`src/rtl/cpu_pkg.sv`:
```
// cpu_pkg: shared datapath widths and control bundles for the lab3 pipeline.
package cpu_pkg;
    localparam int DATA_W     = 32;
    localparam int REG_ADDR_W = 5;

    typedef struct packed {
        logic mem_read;
        logic mem_write;
        logic reg_write;
        logic mem_to_reg;
        logic cbz;
        logic ubranch;
    } ctrl_t;

    // Subset of ctrl_t that survives past EX into MEM/WB.
    typedef struct packed {
        logic mem_read;
        logic mem_write;
        logic reg_write;
        logic mem_to_reg;
    } mem_ctrl_t;
endpackage

```
`src/rtl/sat_counter.sv`:
```
// sat_counter: up-counter that sticks at all-ones instead of wrapping.
module sat_counter #(
    parameter int W = 16
) (
    input  logic         clk,
    input  logic         reset,
    input  logic         inc,
    output logic [W-1:0] count
);
    logic [W-1:0] count_q, count_d;

    always_comb count_d = (inc && count_q != '1) ? count_q + 1'b1 : count_q;

    always_ff @(posedge clk)
        if (reset) count_q <= '0;
        else       count_q <= count_d;

    assign count = count_q;
endmodule

```
`src/rtl/ex_mem_reg.sv`:
```
// ex_mem_reg: EX/MEM pipeline register with branch resolution, stall/flush
// and saturating taken-branch / bubble counters.
module ex_mem_reg
    import cpu_pkg::*;
#(
    parameter int WIDTH = DATA_W,
    parameter int CNT_W = 16
) (
    input  logic                  clk,
    input  logic                  reset,
    input  logic                  stall,
    input  logic                  flush,
    input  logic                  in_valid,
    input  logic [WIDTH-1:0]      alu_out,
    input  logic                  alu_zero,
    input  logic [WIDTH-1:0]      store_data,
    input  logic [WIDTH-1:0]      branch_target,
    input  logic [REG_ADDR_W-1:0] rd,
    input  logic                  ctrl_mem_read,
    input  logic                  ctrl_mem_write,
    input  logic                  ctrl_reg_write,
    input  logic                  ctrl_mem_to_reg,
    input  logic                  ctrl_cbz,
    input  logic                  ctrl_ubranch,
    output logic                  mem_valid,
    output logic [WIDTH-1:0]      mem_addr,
    output logic [WIDTH-1:0]      mem_wdata,
    output logic [REG_ADDR_W-1:0] mem_rd,
    output logic                  mem_read,
    output logic                  mem_write,
    output logic                  mem_reg_write,
    output logic                  mem_mem_to_reg,
    output logic                  branch_taken,
    output logic [WIDTH-1:0]      branch_pc,
    output logic [CNT_W-1:0]      taken_count,
    output logic [CNT_W-1:0]      bubble_count
);
    ctrl_t                 ctrl_in;
    mem_ctrl_t             mctl_q, mctl_d;
    logic                  valid_q, valid_d;
    logic [WIDTH-1:0]      addr_q, addr_d, wdata_q, wdata_d, pc_q, pc_d;
    logic [REG_ADDR_W-1:0] rd_q, rd_d;
    logic                  redirected_q, redirected_d, fresh_q, fresh_d;
    logic                  load, take, taken_inc, bubble_inc;

    always_comb begin
        ctrl_in      = '{mem_read: ctrl_mem_read, mem_write: ctrl_mem_write,
                         reg_write: ctrl_reg_write, mem_to_reg: ctrl_mem_to_reg,
                         cbz: ctrl_cbz, ubranch: ctrl_ubranch};
        load         = !flush && !stall;
        // cbz gates alu_zero first so an unknown ZERO flag on a non-CBZ op stays out.
        take         = in_valid && (ctrl_in.ubranch || (ctrl_in.cbz && alu_zero));
        valid_d      = flush ? 1'b0 : load ? in_valid : valid_q;
        mctl_d       = flush ? '0 : load ? mem_ctrl_t'({ctrl_in.mem_read, ctrl_in.mem_write,
                       ctrl_in.reg_write, ctrl_in.mem_to_reg} & {4{in_valid}}) : mctl_q;
        addr_d       = load ? alu_out : addr_q;
        wdata_d      = load ? store_data : wdata_q;
        pc_d         = load ? branch_target : pc_q;
        rd_d         = load ? rd : rd_q;
        redirected_d = (flush || load) ? (load && take) : redirected_q;
        // Marks the first resident cycle of an entry; a held entry never redirects again.
        fresh_d      = load;
        taken_inc    = load && take;
        bubble_inc   = flush || (load && !in_valid);
    end

    always_ff @(posedge clk)
        if (reset) begin
            valid_q      <= 1'b0;
            mctl_q       <= '0;
            addr_q       <= '0;
            wdata_q      <= '0;
            pc_q         <= '0;
            rd_q         <= '0;
            redirected_q <= 1'b0;
            fresh_q      <= 1'b0;
        end else begin
            valid_q      <= valid_d;
            mctl_q       <= mctl_d;
            addr_q       <= addr_d;
            wdata_q      <= wdata_d;
            pc_q         <= pc_d;
            rd_q         <= rd_d;
            redirected_q <= redirected_d;
            fresh_q      <= fresh_d;
        end

    sat_counter #(.W(CNT_W)) u_taken_cnt (
        .clk(clk), .reset(reset), .inc(taken_inc), .count(taken_count)
    );
    sat_counter #(.W(CNT_W)) u_bubble_cnt (
        .clk(clk), .reset(reset), .inc(bubble_inc), .count(bubble_count)
    );

    assign mem_valid      = valid_q;
    assign mem_addr       = addr_q;
    assign mem_wdata      = wdata_q;
    assign mem_rd         = rd_q;
    assign mem_read       = mctl_q.mem_read;
    assign mem_write      = mctl_q.mem_write;
    assign mem_reg_write  = mctl_q.reg_write;
    assign mem_mem_to_reg = mctl_q.mem_to_reg;
    assign branch_taken   = redirected_q && fresh_q;
    assign branch_pc      = pc_q;
endmodule

```
`config.mk`:
```
export PLATFORM = ihp-sg13g2
export DESIGN_NAME = ex_mem_reg
export DESIGN_NICKNAME = d
export VERILOG_FILES = /design/src/rtl/cpu_pkg.sv /design/src/rtl/sat_counter.sv /design/src/rtl/ex_mem_reg.sv
export SDC_FILE = /design/constraint.sdc
export NUM_CORES = 1
export LEC_CHECK = 0
export ABC_CLOCK_PERIOD_IN_PS = 1400
export BUFFER_PORTS_ARGS = -buffer_cell sg13g2_buf_2
export CORE_MARGIN = 22
export CORE_UTILIZATION = 46
export DETAILED_ROUTE_END_ITERATION = 8
export GPL_TIMING_DRIVEN = 1
export PLACE_DENSITY = 0.76
export SYNTH_ARGS = -nofsm -noshare
export SYNTH_HDL_FRONTEND = slang
export SYNTH_HIERARCHICAL = 1
export SYNTH_SLANG_ARGS = --single-unit
```
`constraint.sdc`:
```
create_clock -name clk -period 1.4 [get_ports clk]
set_input_delay 0.28 -clock clk [delete_from_list [all_inputs] [get_ports clk]]
set_output_delay 0.28 -clock clk [all_outputs]
set_load 0.01 [all_outputs]
```
======== Yosys cells after proc, flatten, opt, wreduce, memory -nomap -nowiden ========
Cells that the tools add are included.
storage, ports and cells
  latch bits .............................. 0
  memories kept ........................... 0
  memory bits (writable) .................. 0
  output and inout port bits .............. 139
  bits of input ports ..................... 113
  register bits after elaboration ......... 140
  bits in read-only memories .............. 0
cells by class
  multiply operators ...................... 0
  muxes and demuxes ....................... 0
  reduce and logical (&&, ||, !) cells .... 15
  bitwise logic cells ..................... 1
  $lt $le $gt $ge ......................... 0
  div/mod/pow operators ................... 0
  eq/ne operators ......................... 2
  shift-type cells ........................ 0
  add/subtract/negate cells ............... 2
operator list
  cell                                            number
  adder 16 x 1 -> 16 bit (second input constant)  2
  inequality test 16 bit (second input constant)  2
  logical AND 1 bit                               8
  bitwise AND 4 bit                               1
  zero test 1 bit                                 3
  logical OR 1 bit                                3
  OR reduction 2 bit                              1

======== Depth between registers and ports, before layout ========
Gate-level depths: netlist of the first run.
  depth after elaboration ................. 5
  gate-level depth with buffers ........... 8

======== Cells and area by module ========
The synthesis of the first run kept the hierarchy.
by module, submodules not included
  module       cells each  instances  area each (µm²)
  ex_mem_reg   473         1          8358.8
  sat_counter  96          2          1571.3

======== Least setup slack after synthesis of the first run ========
Ideal clock, no wire load.
  path kind ............................... in2reg
  start point ............................. in flush
  end point ............................... reg u_taken_cnt.count_q[6], in the netlist u_taken_cnt/count[6]
  setup time .............................. 0.123 ns
  stages .................................. 8
  path buffers ............................ 2
  arrival time ............................ 1.264 ns
  required time ........................... 1.277 ns
  slack ................................... 0.013 ns
  cell sequence ........................... nor2_2 buf_8 buf_2 and3_1 and4_1 nand4_1 a21o_1 a21oi_1
on the way
  longest elaborated chain between the ends .. 4
RTL lines
  element                 RTL line           source
  start: declaration      ex_mem_reg.sv:12   input logic flush,
  zero test 1 bit         ex_mem_reg.sv:50   load = !flush && !stall;
  logical AND 1 bit       ex_mem_reg.sv:50
  logical AND 1 bit       ex_mem_reg.sv:63   taken_inc = load && take;
  named net taken_inc     ex_mem_reg.sv:44   logic load, take, taken_inc, bubble_inc;
  logical AND 1 bit       sat_counter.sv:12  always_comb count_d = (inc && count_q != '1) ? count_q + 1'b1 : count_q;
  end signal: assignment  sat_counter.sv:16  else count_q <= count_d;
  end: declaration        sat_counter.sv:10  logic [W-1:0] count_q, count_d;
The timed path passes the listed nets, and every way through them passes these cells.
A chain may end at the register's enable or synchronous reset.

======== Worst setup path after layout of the first run ========
  start point ............................. reg u_taken_cnt.count_q[7], in the netlist u_taken_cnt/count[7]
  end point ............................... reg u_taken_cnt.count_q[11], in the netlist u_taken_cnt/count[11]
on the way
  longest elaborated chain between the ends .. 2
RTL lines
  element
  branches (longest 2 deep; another with adder 16 x 1 -> 16 bit)
Parallel ways; which one is timed is not known.

==> results_tabular.tex, run 1 <==
\begin{tabular}{lr}
\hline
Metric & Value \\
\hline
\multicolumn{2}{l}{\textbf{Placed design}} \\
\quad Setup WS pre-CTS & -0.0260 ns \\
\quad Placed wire-length estimate after detailed placement & 23.2 mm \\
\quad Gpl congestion & 0.618 \\
\quad Post-placement cell count & 1089 \\
\quad Instance area after placement & 14900 um\^{}2 \\
\quad Port Buffers & 251 \\
\multicolumn{2}{l}{\textbf{Synth}} \\
\quad Post-synthesis average cell area & 17.3 um\^{}2 \\
\quad Sequential fraction of the synthesis area & 59.6\% \\
\quad Cells after Synth & 665 \\
\quad Cell variety after synth & 29 \\
\quad Synth warnings & 5 \\
\quad Flop and latch count out of synthesis & 140 \\
\quad Most instantiated flip-flop cell in the synthesis netlist & dfrbpq\_1 \\
\quad Total standard cell area after synthesis & 11500 um\^{}2 \\
\multicolumn{2}{l}{\textbf{CTS}} \\
\quad Buffer depth of the longest clock path & 3 \\
\quad Root buffer selected by CTS & buf\_8 \\
\quad Total clock buffers created by CTS & 49 \\
\quad Number of clock sinks & 140 \\
\quad Clock-pin slew of the registers on the worst-case setup and hold paths & 0.03 ns \\
\quad H-tree level count & 5 \\
\quad Cts hold-fix bufs & 0 \\
\quad Number of buffers inserted by post-CTS setup repair & 0 \\
\quad Post-CTS Resized & 0 \\
\quad Insertion delay of the later-clocked pin in the worst-skew pair & 0.37 ns \\
\quad CTS tree & done \\
\multicolumn{2}{l}{\textbf{Hold path}} \\
\quad Hold Path Class & input port to register \\
\multicolumn{2}{l}{\textbf{Routing}} \\
\quad DRT iter0 DRCs & 263 \\
\quad Wl on Metal2 & 15.7 mm \\
\quad Total via count in the routed design & 5850 \\
\quad Mean routed wirelength per cell & 25.2 um \\
\quad Total Metal3 wirelength after detailed routing & 12.9 mm \\
\quad Pre-Repair DR Iteration Count & 4 \\
\quad Final routed wirelength across all metal layers & 29.0 mm \\
\quad Count of antenna-violating nets left after detailed routing & 0 \\
\quad Routed vias/inst & 5.09 \\
\quad Remaining design rule violation count & 0 \\
\quad Metal4 WL post-DR & 443 um \\
\multicolumn{2}{l}{\textbf{Timing}} \\
\quad Final hold viol count & 0 \\
\quad Hold Slack & 0.0782 ns \\
\quad Final critical-path required period & 1.20 ns \\
\quad Worst-case setup margin in the final layout & 0.201 ns \\
\quad Share of the cycle needed by the critical path after routing & 85.7\% \\
\quad Setup\_tns & 0 ns \\
\quad Clk\_skew & 0.00294 ns \\
\quad Transition time at the pin with the least slew margin & 0.320 ns \\
\quad Timing-limited maximum frequency & 0.834 GHz \\
\quad Slew Limit Headroom & 87.2\% \\
\quad Final setup violation count & 0 \\
\quad RSZ-0062 raised after global routing & false \\
\quad Number of max-fanout violations in the final report & 1 \\
\quad Final slew viol count & 0 \\
\multicolumn{2}{l}{\textbf{Status}} \\
\quad Failing checks & max-fanout violations \\
\quad Result of the run & finished with violations \\
\multicolumn{2}{l}{\textbf{Finish}} \\
\quad Ratio of cells with drive above 1 in the final layout & 28.1\% \\
\quad Net total in the final layout & 1253 \\
\quad Antenna diode count & 0 \\
\quad Number of standard cells in the layout, taps in and fillers out & 1150 \\
\quad Post-route design area & 16500 um\^{}2 \\
\quad Filler cell count in the final layout & 1223 \\
\quad Area growth from synthesis to layout & 43.5\% \\
\multicolumn{2}{l}{\textbf{Floorplan}} \\
\quad Core outline area & 24500 um\^{}2 \\
\quad Number of tap cells added at floorplan & 0 \\
\quad Area of the die & 40900 um\^{}2 \\
\quad Die Height & 202 um \\
\quad I/O pin cnt & 252 \\
\quad Row Count & 41 \\
\quad Initial cell density of the core & 47.0\% \\
\quad Die span in x & 202 um \\
\multicolumn{2}{l}{\textbf{GRT}} \\
\quad Total gr overflow & 0 \\
\quad Overall fraction of global-route tracks in use & 9.51\% \\
\quad Initial antenna violation count & 0 \\
\quad Largest net degree at the start of global routing & 17 \\
\quad Global-route wire length before repair & 44.2 mm \\
\quad Via count of the first global-routing pass & 6014 \\
\multicolumn{2}{l}{\textbf{Run}} \\
\quad Maxcap violations & 0 \\
\multicolumn{2}{l}{\textbf{Setup path}} \\
\quad CP max FO & 5 \\
\quad Critical path startpoint category & register \\
\quad Crit Path Category & register to register \\
\quad Setup crit end kind & register \\
\quad Arrival time at the worst endpoint & 1.45 ns \\
\quad Required time of the worst setup path & 1.65 ns \\
\multicolumn{2}{l}{\textbf{Power}} \\
\quad Ratio of total power to cell area & 669 nW/um\^{}2 \\
\quad Leak pwr & 603 nW \\
\quad Largest voltage drop on the vdd net & 9.02 mV \\
\hline
\end{tabular}
kinds of logic (layout without fill, tap and decap cells):
| family | count (synthesis) | in the layout | share of synthesized area (%) |
|---|---|---|---|
| multiplexers | 6 | 6 | 0.947 |
| buffers and inverters | 52 | 400 | 4.70 |
| flip-flops | 140 | 140 | 59.6 |
| AND/OR/NAND/NOR | 309 | 309 | 22.2 |
| other | 3 | 140 | 0.189 |
| AO/OA/AOI/OAI | 155 | 155 | 12.4 |
worst paths after layout:
check / startpoint / end / slack (ns) / depth (start not counted)
setup reg to reg: u_taken_cnt/count[7]$_SDFFE_PP0P_ / u_taken_cnt/count[11]$_SDFFE_PP0P_ / 0.20 / 4
setup / recovery: u_taken_cnt/count[7]$_SDFFE_PP0P_ / u_taken_cnt/count[11]$_SDFFE_PP0P_ / 0.20 / 4
hold / removal: rd[1] / mem_rd[1]$_SDFFE_PP0P_ / 0.08 / 3
hold reg to reg: mem_wdata[2]$_SDFFE_PP0P_ / mem_wdata[2]$_SDFFE_PP0P_ / 0.29 / 2
routing by layer:
layer / GRT usage, % / part of all wire, % / up-vias
Metal5: 0 / 0 / -
Metal4: 0.183 / 1.5 / 0
Metal3: 15.0 / 45 / 75
Metal2: 23.9 / 54 / 2605
Metal1: - / - / 3170
report_power, final:
| group | total [W] | internal [W] | switching (W) |
|---|---|---|---|
| logic | 0.000556 | 0.000237 | 0.000319 |
| clock network | 0.00485 | 0.00341 | 0.00144 |
| registers | 0.00564 | 0.00559 | 0.0000474 |
cells in the final DEF, fill, tap and decap left out, types with 5 or more instances in the layout:
| cell type | synthesis | routed |
|---|---|---|
| buf_16 | 0 | 16 |
| and2_1 | 9 | 9 |
| and3_1 | 5 | 5 |
| buf_1 | 16 | 63 |
| tiehi | 3 | 140 |
| nor2_1 | 17 | 17 |
| and4_1 | 6 | 6 |
| nand4_1 | 10 | 10 |
| buf_2 | 13 | 258 |
| inv_1 | 13 | 25 |
| o21ai_1 | 21 | 21 |
| a21oi_1 | 128 | 128 |
| buf_8 | 10 | 37 |
| nand2_1 | 212 | 212 |
| nand3_1 | 14 | 14 |
| dfrbpq_1 | 140 | 140 |
| nor2b_1 | 9 | 9 |
| mux2_1 | 6 | 6 |
stage by stage:
stage               power, W  utilization, %
global route          0.0114            67.4
finish                0.0110            67.4
detailed placement   0.00623            61.0
floorplan            0.00593               -
global placement     0.00621            61.0
CTS                   0.0111            67.4
final cells by class:
type / instances / area [um^2] / share of cell area [%]
flip-flops and latches: 140 / 6860 / 41.6
multi-input cells: 470 / 4080 / 24.7
repair buffers: 326 / 2910 / 17.6
clock buffers: 49 / 1500 / 9.11
tie cells: 140 / 1020 / 6.16
inverters: 13 / 70.8 / 0.429
clock inverters: 12 / 65.3 / 0.396
critical path, stage by stage, from the launching register on:
cell and delay (ns):
dfrbpq_1 0.23, nand4_1 0.31, nor3_2 0.21, and2_1 0.16, mux2_1 0.17
cell usage after synthesis (3+ instances only):
cell type / n / share of area, %
and2_1: 9 / 0.71
dfrbpq_1: 140 / 60
nor2_1: 17 / 1.1
nor2b_1: 9 / 0.71
buf_2: 13 / 1.0
mux2_1: 6 / 0.95
nand3_1: 14 / 1.1
tiehi: 3 / 0.19
nor3_2: 4 / 0.57
nor3_1: 4 / 0.32
nand2_1: 212 / 13
buf_8: 10 / 2.1
nor4_1: 4 / 0.38
nand3b_1: 4 / 0.44
inv_1: 13 / 0.62
a21oi_1: 128 / 10
and4_1: 6 / 0.76
a21o_1: 3 / 0.33
a22oi_1: 3 / 0.28
and3_1: 5 / 0.55
o21ai_1: 21 / 1.7
buf_1: 16 / 1.0
nand4_1: 10 / 0.95
(Power assumes the default switching activity.)
==> run 2: changes to the inputs <==
CORE_UTILIZATION = 40   (was 46)
PLACE_DENSITY = 0.67   (was 0.76)
==> run 2 against run 1 <==
Effect of this change: the flow still finishes with violations (max-fanout violations); via count barely moved; critical path depth did not move; clock power barely moved; wire length barely moved; global-route usage fell by 0.96 points; final cell count rose by 0.35%; total power fell by 0.22%; first-iteration DRC count rose by 2.3%; clock-buffer cell count did not move; register-to-register slack got worse by 0.04 ns; die area rose by 12%; combinational power barely moved; critical endpoint is now u_bubble_cnt/count[3]$_SDFFE_PP0P_; largest power group unchanged.
==> results_tabular.tex, run 2 (synthesis gave the netlist of run 1 again) <==
\begin{tabular}{lr}
\hline
Metric & Value \\
\hline
\multicolumn{2}{l}{\textbf{Status}} \\
\quad Result of the run & finished with violations \\
\quad Failing checks & max-fanout violations \\
\multicolumn{2}{l}{\textbf{CTS}} \\
\quad Total clock buffers created by CTS & 49 (unchanged) \\
\quad CTS tree & done \\
\quad Number of buffers inserted by post-CTS setup repair & 0 (unchanged) \\
\quad Number of clock sinks & 140 (unchanged) \\
\quad Cts hold-fix bufs & 0 (unchanged) \\
\quad Clock-pin slew of the registers on the worst-case setup and hold paths & 0.03 ns (about the same) \\
\quad Root buffer selected by CTS & buf\_8 \\
\quad Post-CTS Resized & 0 (unchanged) \\
\quad Insertion delay of the later-clocked pin in the worst-skew pair & 0.37 ns (about the same) \\
\quad Buffer depth of the longest clock path & 3 (unchanged) \\
\quad H-tree level count & 5 (unchanged) \\
\multicolumn{2}{l}{\textbf{Hold path}} \\
\quad Worst hold path startpoint & branch\_target[14] \\
\quad Hold Path Class & input port to register \\
\quad Hold EP & branch\_pc[14]\$\_SDFFE\_PP0P\_ \\
\quad Hold depth & 3 (unchanged) \\
\multicolumn{2}{l}{\textbf{Finish}} \\
\quad Area growth from synthesis to layout & 43.9\% \\
\quad Most common cell after layout, fill and taps aside & buf\_2 \\
\quad Register Area & 6860 um\^{}2 (unchanged) \\
\quad Share of the core filled with cells in the final layout & 58.7\% (-8.7 points) \\
\quad Antenna diode count & 0 (unchanged) \\
\quad Number of standard cells in the layout, taps in and fillers out & 1154 (+0.35\%) \\
\quad Total area of multi-input combinational cells & 4080 um\^{}2 (unchanged) \\
\quad Post-route design area & 16500 um\^{}2 (+0.26\%) \\
\quad Most frequent cells in the layout & 262 x buf\_2, 212 x nand2\_1, 140 x dfrbpq\_1, 140 x tiehi, 128 x a21oi\_1 \\
\quad Ratio of cells with drive above 1 in the final layout & 28.4\% (+0.34 points) \\
\quad Net total in the final layout & 1257 (+0.32\%) \\
\quad Filler cell count in the final layout & 1547 (+26\%) \\
\multicolumn{2}{l}{\textbf{Setup path}} \\
\quad Sequence of cells on the critical path & nand4\_1 > nor3\_2 > nand3\_1 > a21oi\_1 \\
\quad Buffers plus inverters on the worst setup path & 0 (unchanged) \\
\quad FF-to-FF path depth & 4 (unchanged) \\
\quad Launch point of the worst reg-to-reg path & u\_bubble\_cnt/count[14]\$\_SDFFE\_PP0P\_ \\
\quad CP max FO & 6 (+1) \\
\quad Crit Path Category & register to register \\
\quad Critical path startpoint category & register \\
\quad Top cell family by delay on the critical path & simple AND/OR/NAND/NOR gates \\
\quad Setup crit end kind & register \\
\quad Arrival time at the worst endpoint & 1.47 ns (+0.02 ns) \\
\quad Slack of the worst reg-to-reg path & 0.16 ns (-0.04 ns) \\
\quad Worst path max stage delay & 0.28 ns (-0.03 ns) \\
\quad Highest-delay cell along the critical path & nand3\_1 \\
\quad Endpoint of the worst register-to-register path & u\_bubble\_cnt/count[3]\$\_SDFFE\_PP0P\_ \\
\quad Required time of the worst setup path & 1.63 ns (-0.02 ns) \\
\multicolumn{2}{l}{\textbf{Routing}} \\
\quad Count of antenna-violating nets left after detailed routing & 0 (unchanged) \\
\quad Total Metal3 wirelength after detailed routing & 13.1 mm (+1.3\%) \\
\quad Routed vias/inst & 5.06 (-0.43\%) \\
\quad Pre-Repair DR Iteration Count & 4 (unchanged) \\
\quad Wl on Metal2 & 15.4 mm (-1.7\%) \\
\quad Remaining design rule violation count & 0 (unchanged) \\
\quad Total via count in the routed design & 5845 (-0.085\%) \\
\quad DRT iter0 DRCs & 269 (+2.3\%) \\
\quad Metal4 WL post-DR & 547 um (+23\%) \\
\quad Mean routed wirelength per cell & 25.2 um (-0.31\%) \\
\quad Final routed wirelength across all metal layers & 29.0 mm (about the same) \\
\multicolumn{2}{l}{\textbf{Power}} \\
\quad Leak pwr & 825 nW (+37\%) \\
\quad P\_sw & 0.00178 W (-1.4\%) \\
\quad Internal Pwr Total & 0.00924 W (about the same) \\
\quad Ratio of total power to cell area & 666 nW/um\^{}2 (-0.48\%) \\
\quad Clock network power share & 43.9\% (about the same) \\
\quad Switching part of the total & 16.2\% (-0.20 points) \\
\quad Logic pwr share & 5.0\% (about the same) \\
\quad Portion of total power attributed to sequential cells & 51.1\% (about the same) \\
\quad Largest voltage drop on the vdd net & 10.1 mV (+12\%) \\
\multicolumn{2}{l}{\textbf{Timing}} \\
\quad Slew Limit Headroom & 87.6\% (+0.33 points) \\
\quad Clk\_skew & 0.00430 ns (+0.00137 ns) \\
\quad Share of the cycle needed by the critical path after routing & 88.5\% (+2.9 points) \\
\quad Final setup violation count & 0 (unchanged) \\
\quad Final critical-path required period & 1.24 ns (+0.0403 ns) \\
\quad Final hold viol count & 0 (unchanged) \\
\quad Worst-case setup margin in the final layout & 0.160 ns (-0.0403 ns) \\
\quad Setup\_tns & 0 ns (unchanged) \\
\quad RSZ-0062 raised after global routing & false \\
\quad Final slew viol count & 0 (unchanged) \\
\quad Number of max-fanout violations in the final report & 1 (unchanged) \\
\quad Timing-limited maximum frequency & 0.807 GHz (-3.3\%) \\
\quad Transition time at the pin with the least slew margin & 0.312 ns (-0.00824 ns) \\
\multicolumn{2}{l}{\textbf{Run}} \\
\quad Maxcap violations & 0 (unchanged) \\
\multicolumn{2}{l}{\textbf{Placed design}} \\
\quad Post-placement cell count & 1093 (+0.37\%) \\
\quad Gpl congestion & 0.583 (-5.7\%) \\
\quad Setup WS pre-CTS & 0.0396 ns (+0.0656 ns) \\
\quad Port Buffers & 251 (unchanged) \\
\quad Placed wire-length estimate after detailed placement & 23.6 mm (+1.9\%) \\
\quad Instance area after placement & 15000 um\^{}2 (+0.29\%) \\
\multicolumn{2}{l}{\textbf{Floorplan}} \\
\quad Row Count & 44 (+7.3\%) \\
\quad Initial cell density of the core & 40.8\% (-6.2 points) \\
\quad Die Height & 214 um (+5.7\%) \\
\quad Area of the die & 45600 um\^{}2 (+12\%) \\
\quad Core outline area & 28200 um\^{}2 (+15\%) \\
\quad Number of tap cells added at floorplan & 0 (unchanged) \\
\quad Die span in x & 214 um (+5.7\%) \\
\quad I/O pin cnt & 252 (unchanged) \\
\multicolumn{2}{l}{\textbf{GRT}} \\
\quad Via count of the first global-routing pass & 6085 (+1.2\%) \\
\quad Initial antenna violation count & 0 (unchanged) \\
\quad Total gr overflow & 0 (unchanged) \\
\quad Global-route wire length before repair & 43.5 mm (-1.6\%) \\
\quad Overall fraction of global-route tracks in use & 8.55\% (-0.96 points) \\
\quad Largest net degree at the start of global routing & 17 (unchanged) \\
\hline
\end{tabular}
-- run 2: cell count changes in the layout (fill, tap and decap cells not counted) --
| cell | change |
|---|---|
| buf_2 | +4 |
| buf_1 | -1 |
| buf_4 | +1 |
-- run 2: metal layers --
metal	track usage [%]	vias to the layer above	part of all wire, %
Metal5	0	-	0
Metal3	13.6	69	45
Metal1	-	3172	-
Metal4	0.187	0	1.9
Metal2	21.3	2604	53
-- run 2: power groups by stage --
| stage | logic, W | clock network [W] | registers [W] |
|---|---|---|---|
| global placement | 0.000546 | 0 | 0.00567 |
| CTS | 0.000554 | 0.00490 | 0.00563 |
| floorplan | 0.000236 | 0 | 0.00570 |
| finish | 0.000553 | 0.00483 | 0.00563 |
| global route | 0.000619 | 0.00509 | 0.00564 |
| detailed placement | 0.000552 | 0 | 0.00568 |
-- run 2: per-stage QoR --
step	hold slack, ns	power [W]
after floorplan	0.296	0.00593
after global placement	0.283	0.00622
after detailed placement	0.286	0.00623
after CTS	0.0504	0.0111
after global routing	0.0538	0.0114
final	0.0788	0.0110
-- run 2: worst max path at each step --
stage,startpoint,end,slack [ns],depth (start not counted)
6_report,u_bubble_cnt/count[14]$_SDFFE_PP0P_,u_bubble_cnt/count[3]$_SDFFE_PP0P_,0.16,4
5_1_grt,u_bubble_cnt/count[9]$_SDFFE_PP0P_,u_bubble_cnt/count[3]$_SDFFE_PP0P_,0.02,4
4_1_cts,u_bubble_cnt/count[9]$_SDFFE_PP0P_,u_bubble_cnt/count[3]$_SDFFE_PP0P_,0.18,4
3_5_place_dp,alu_zero,u_taken_cnt/count[14]$_SDFFE_PP0P_,0.04,7
3_3_place_gp,alu_zero,u_taken_cnt/count[7]$_SDFFE_PP0P_,0.06,8
2_1_floorplan,flush,u_taken_cnt/count[6]$_SDFFE_PP0P_,0.01,8
-- run 2: area by class of cell --
| type | instances | area share (%) |
|---|---|---|
| Timing Repair Buffer | 330 | 17.8 |
| Inverter | 13 | 0.428 |
| Multi-Input combinational cell | 470 | 24.7 |
| Clock buffer | 49 | 9.09 |
| Tie cell | 140 | 6.14 |
| Clock inverter | 12 | 0.395 |
| Sequential cell | 140 | 41.5 |
-- run 2: tightest hold or removal path, cell delays in order --
cell	delay, ns
buf_2	0.06
nand2_1	0.03
a21oi_1	0.05
==> run 3: changes to the inputs <==
ABC_CLOCK_PERIOD_IN_PS = 1150   (was 1400)
CAP_MARGIN = 20   (was not set)
PLACE_DENSITY = 0.64   (was 0.67)
clock period = 1.15 ns   (was 1.4 ns; I/O delays follow)
==> run 3 against run 2 <==
Effect of this change: the flow still finishes with violations (max-fanout violations); first-iteration DRC count fell by 19%; setup slack lost 0.067 ns; non-clock buffer count rose by 47; combinational power rose by 28%; total power grew 22%; via count is 1.2% higher; flip-flop and latch count is the same; design area is 2.7% higher; core utilization increased by 1.6 points; clock skew about the same; critical endpoint is now u_taken_cnt/count[14]$_SDFFE_PP0P_; highest routed layer unchanged.
==> results_tabular.tex, run 3 (synthesis gave the netlist of run 1 again) <==
\begin{tabular}{lr}
\hline
Metric & Value \\
\hline
\multicolumn{2}{l}{\textbf{Timing}} \\
\quad Transition time at the pin with the least slew margin & 0.224 ns (-0.0879 ns) \\
\quad Slew Limit Headroom & 91.1\% (+3.5 points) \\
\quad Final slew viol count & 0 (unchanged) \\
\quad Final hold viol count & 0 (unchanged) \\
\quad Final setup violation count & 0 (unchanged) \\
\quad Number of max-fanout violations in the final report & 1 (unchanged) \\
\quad Clk\_skew & 0.00437 ns (+0.0000703 ns) \\
\quad Worst-case setup margin in the final layout & 0.0937 ns (-0.0668 ns) \\
\quad Final critical-path required period & 1.06 ns (-0.183 ns) \\
\quad Share of the cycle needed by the critical path after routing & 91.9\% (+3.3 points) \\
\quad Setup\_tns & 0 ns (unchanged) \\
\quad Timing-limited maximum frequency & 0.947 GHz (+17\%) \\
\quad Hold Slack & 0.0278 ns (-0.0510 ns) \\
\quad RSZ-0062 raised after global routing & false \\
\multicolumn{2}{l}{\textbf{CTS}} \\
\quad Root buffer selected by CTS & buf\_8 \\
\quad Total clock buffers created by CTS & 49 (unchanged) \\
\quad Insertion delay of the later-clocked pin in the worst-skew pair & 0.37 ns (about the same) \\
\quad H-tree level count & 5 (unchanged) \\
\quad Number of clock sinks & 140 (unchanged) \\
\quad Buffer depth of the longest clock path & 3 (unchanged) \\
\quad CTS tree & done \\
\quad Clock-pin slew of the registers on the worst-case setup and hold paths & 0.02 ns (about the same) \\
\quad Cts hold-fix bufs & 0 (unchanged) \\
\multicolumn{2}{l}{\textbf{Power}} \\
\quad Leak pwr & 798 nW (-3.3\%) \\
\quad Total power of the final layout & 0.0135 W (+22\%) \\
\quad Ratio of total power to cell area & 792 nW/um\^{}2 (+19\%) \\
\quad Largest voltage drop on the vdd net & 18.1 mV (+79\%) \\
\multicolumn{2}{l}{\textbf{Finish}} \\
\quad Register Area & 6860 um\^{}2 (about the same) \\
\quad Number of standard cells in the layout, taps in and fillers out & 1201 (+4.1\%) \\
\quad Most common cell after layout, fill and taps aside & buf\_2 \\
\quad Total area of multi-input combinational cells & 4090 um\^{}2 (+0.18\%) \\
\quad Ratio of cells with drive above 1 in the final layout & 28.4\% (-0.030 points) \\
\quad Filler cell count in the final layout & 1555 (+0.52\%) \\
\quad Area growth from synthesis to layout & 47.7\% \\
\quad Antenna diode count & 0 (unchanged) \\
\quad Net total in the final layout & 1304 (+3.7\%) \\
\quad Most frequent cells in the layout & 265 x buf\_2, 210 x nand2\_1, 140 x tiehi, 139 x dfrbpq\_1, 128 x a21oi\_1 \\
\multicolumn{2}{l}{\textbf{Routing}} \\
\quad Final routed wirelength across all metal layers & 29.6 mm (+2.0\%) \\
\quad Count of antenna-violating nets left after detailed routing & 0 (unchanged) \\
\quad Routed vias/inst & 4.93 (-2.8\%) \\
\quad Pre-Repair DR Iteration Count & 4 (unchanged) \\
\quad DRT iter0 DRCs & 217 (-19\%) \\
\quad Total via count in the routed design & 5915 (+1.2\%) \\
\quad Remaining design rule violation count & 0 (unchanged) \\
\quad Mean routed wirelength per cell & 24.7 um (-2.0\%) \\
\multicolumn{2}{l}{\textbf{GRT}} \\
\quad Overall fraction of global-route tracks in use & 8.68\% (+0.13 points) \\
\quad Via count of the first global-routing pass & 6231 (+2.4\%) \\
\quad Initial antenna violation count & 0 (unchanged) \\
\quad Global-route wire length before repair & 44.3 mm (+1.9\%) \\
\quad Largest net degree at the start of global routing & 17 (unchanged) \\
\quad Total gr overflow & 0 (unchanged) \\
\multicolumn{2}{l}{\textbf{Setup path}} \\
\quad Critical path startpoint category & register \\
\quad Required time of the worst setup path & 1.40 ns (-0.23 ns) \\
\quad Arrival time at the worst endpoint & 1.30 ns (-0.17 ns) \\
\quad Highest-delay cell along the critical path & dfrbpq\_1 \\
\quad Sequence of cells on the critical path & nand3\_1 > buf\_1 > nor4\_2 > buf\_2 > nand2\_2 > mux2\_1 \\
\quad Worst path max stage delay & 0.22 ns (-0.06 ns) \\
\quad Crit Path Category & register to register \\
\quad CP max FO & 4 (-2) \\
\quad Setup crit end kind & register \\
\multicolumn{2}{l}{\textbf{Floorplan}} \\
\quad Core outline area & 28200 um\^{}2 (unchanged) \\
\quad Die span in x & 214 um (unchanged) \\
\quad Die Height & 214 um (unchanged) \\
\quad Number of tap cells added at floorplan & 0 (unchanged) \\
\quad I/O pin cnt & 252 (unchanged) \\
\quad Area of the die & 45600 um\^{}2 (unchanged) \\
\quad Row Count & 44 (unchanged) \\
\quad Initial cell density of the core & 40.8\% (unchanged) \\
\multicolumn{2}{l}{\textbf{Placed design}} \\
\quad Post-placement cell count & 1138 (+4.1\%) \\
\quad Placed wire-length estimate after detailed placement & 24.6 mm (+4.1\%) \\
\quad Setup WS pre-CTS & -0.166 ns (-0.206 ns) \\
\quad Gpl congestion & 0.579 (-0.75\%) \\
\quad Port Buffers & 251 (unchanged) \\
\multicolumn{2}{l}{\textbf{Status}} \\
\quad Failing checks & max-fanout violations \\
\quad Result of the run & finished with violations \\
\multicolumn{2}{l}{\textbf{Run}} \\
\quad Maxcap violations & 0 (unchanged) \\
\multicolumn{2}{l}{\textbf{Hold path}} \\
\quad Hold Path Class & input port to register \\
\hline
\end{tabular}
run 3: cell count changes in the layout (fill, tap and decap cells not counted), moves of 2 or more:
cell / delta
buf_1: +38
buf_2: +3
buf_8: +5
nand2_1: -2
nand2_2: +2
run 3: layout make-up:
type                    instances  area share (%)
multi-input cells             470            24.1
flip-flops and latches        140            40.4
tie cells                     140            5.98
clock buffers                  49            8.85
repair buffers                377            19.9
inverters                      13           0.416
clock inverters                12           0.384
run 3: final timing paths:
path                                           start                            endpoint  slack [ns]  cells past startpoint
setup / recovery  u_taken_cnt/count[10]$_SDFFE_PP0P_  u_taken_cnt/count[14]$_SDFFE_PP0P_        0.09                      6
setup reg to reg  u_taken_cnt/count[10]$_SDFFE_PP0P_  u_taken_cnt/count[14]$_SDFFE_PP0P_        0.09                      6
hold / removal                        store_data[12]          mem_wdata[12]$_SDFFE_PP0P_        0.03                      3
hold reg to reg            branch_pc[0]$_SDFFE_PP0P_           branch_pc[0]$_SDFFE_PP0P_        0.29                      2
run 3: metrics by stage:
| step | cell area, um^2 | utilization [%] |
|---|---|---|
| detailed placement | 15400 | 54.6 |
| global route | 17000 | 60.3 |
| global placement | 15400 | 54.6 |
| finish | 17000 | 60.3 |
| floorplan | 12500 | - |
| CTS | 17000 | 60.2 |
run 3: worst max-delay path, delay by kind of cell (launching register included):
kind	cells	cell delay (ns)
multiplexers	1	0.13
flip-flops	1	0.22
AND/OR/NAND/NOR	3	0.35
buffers and inverters	2	0.25
run 3: layer usage:
metal   GRT usage, %  routed length, um  share of wire [%]  vias up
Metal5             0                  0                  0        -
Metal4             0                307                1.0        0
Metal3          14.2              13700                 46       54
Metal2          21.2              15600                 53     2592
Metal1             -                  -                  -     3269
run 3: report_power, final:
part | switching, W | total, W | internal, W
combinational | 0.000392 | 0.000707 | 0.000314
sequential | 0.0000555 | 0.00686 | 0.00680
clock | 0.00174 | 0.00589 | 0.00415
run 3: timing repair:
action	4_1_cts	5_1_grt
setup buffers	0	2
resized for setup	0	2
setup endpoints to repair	0	8
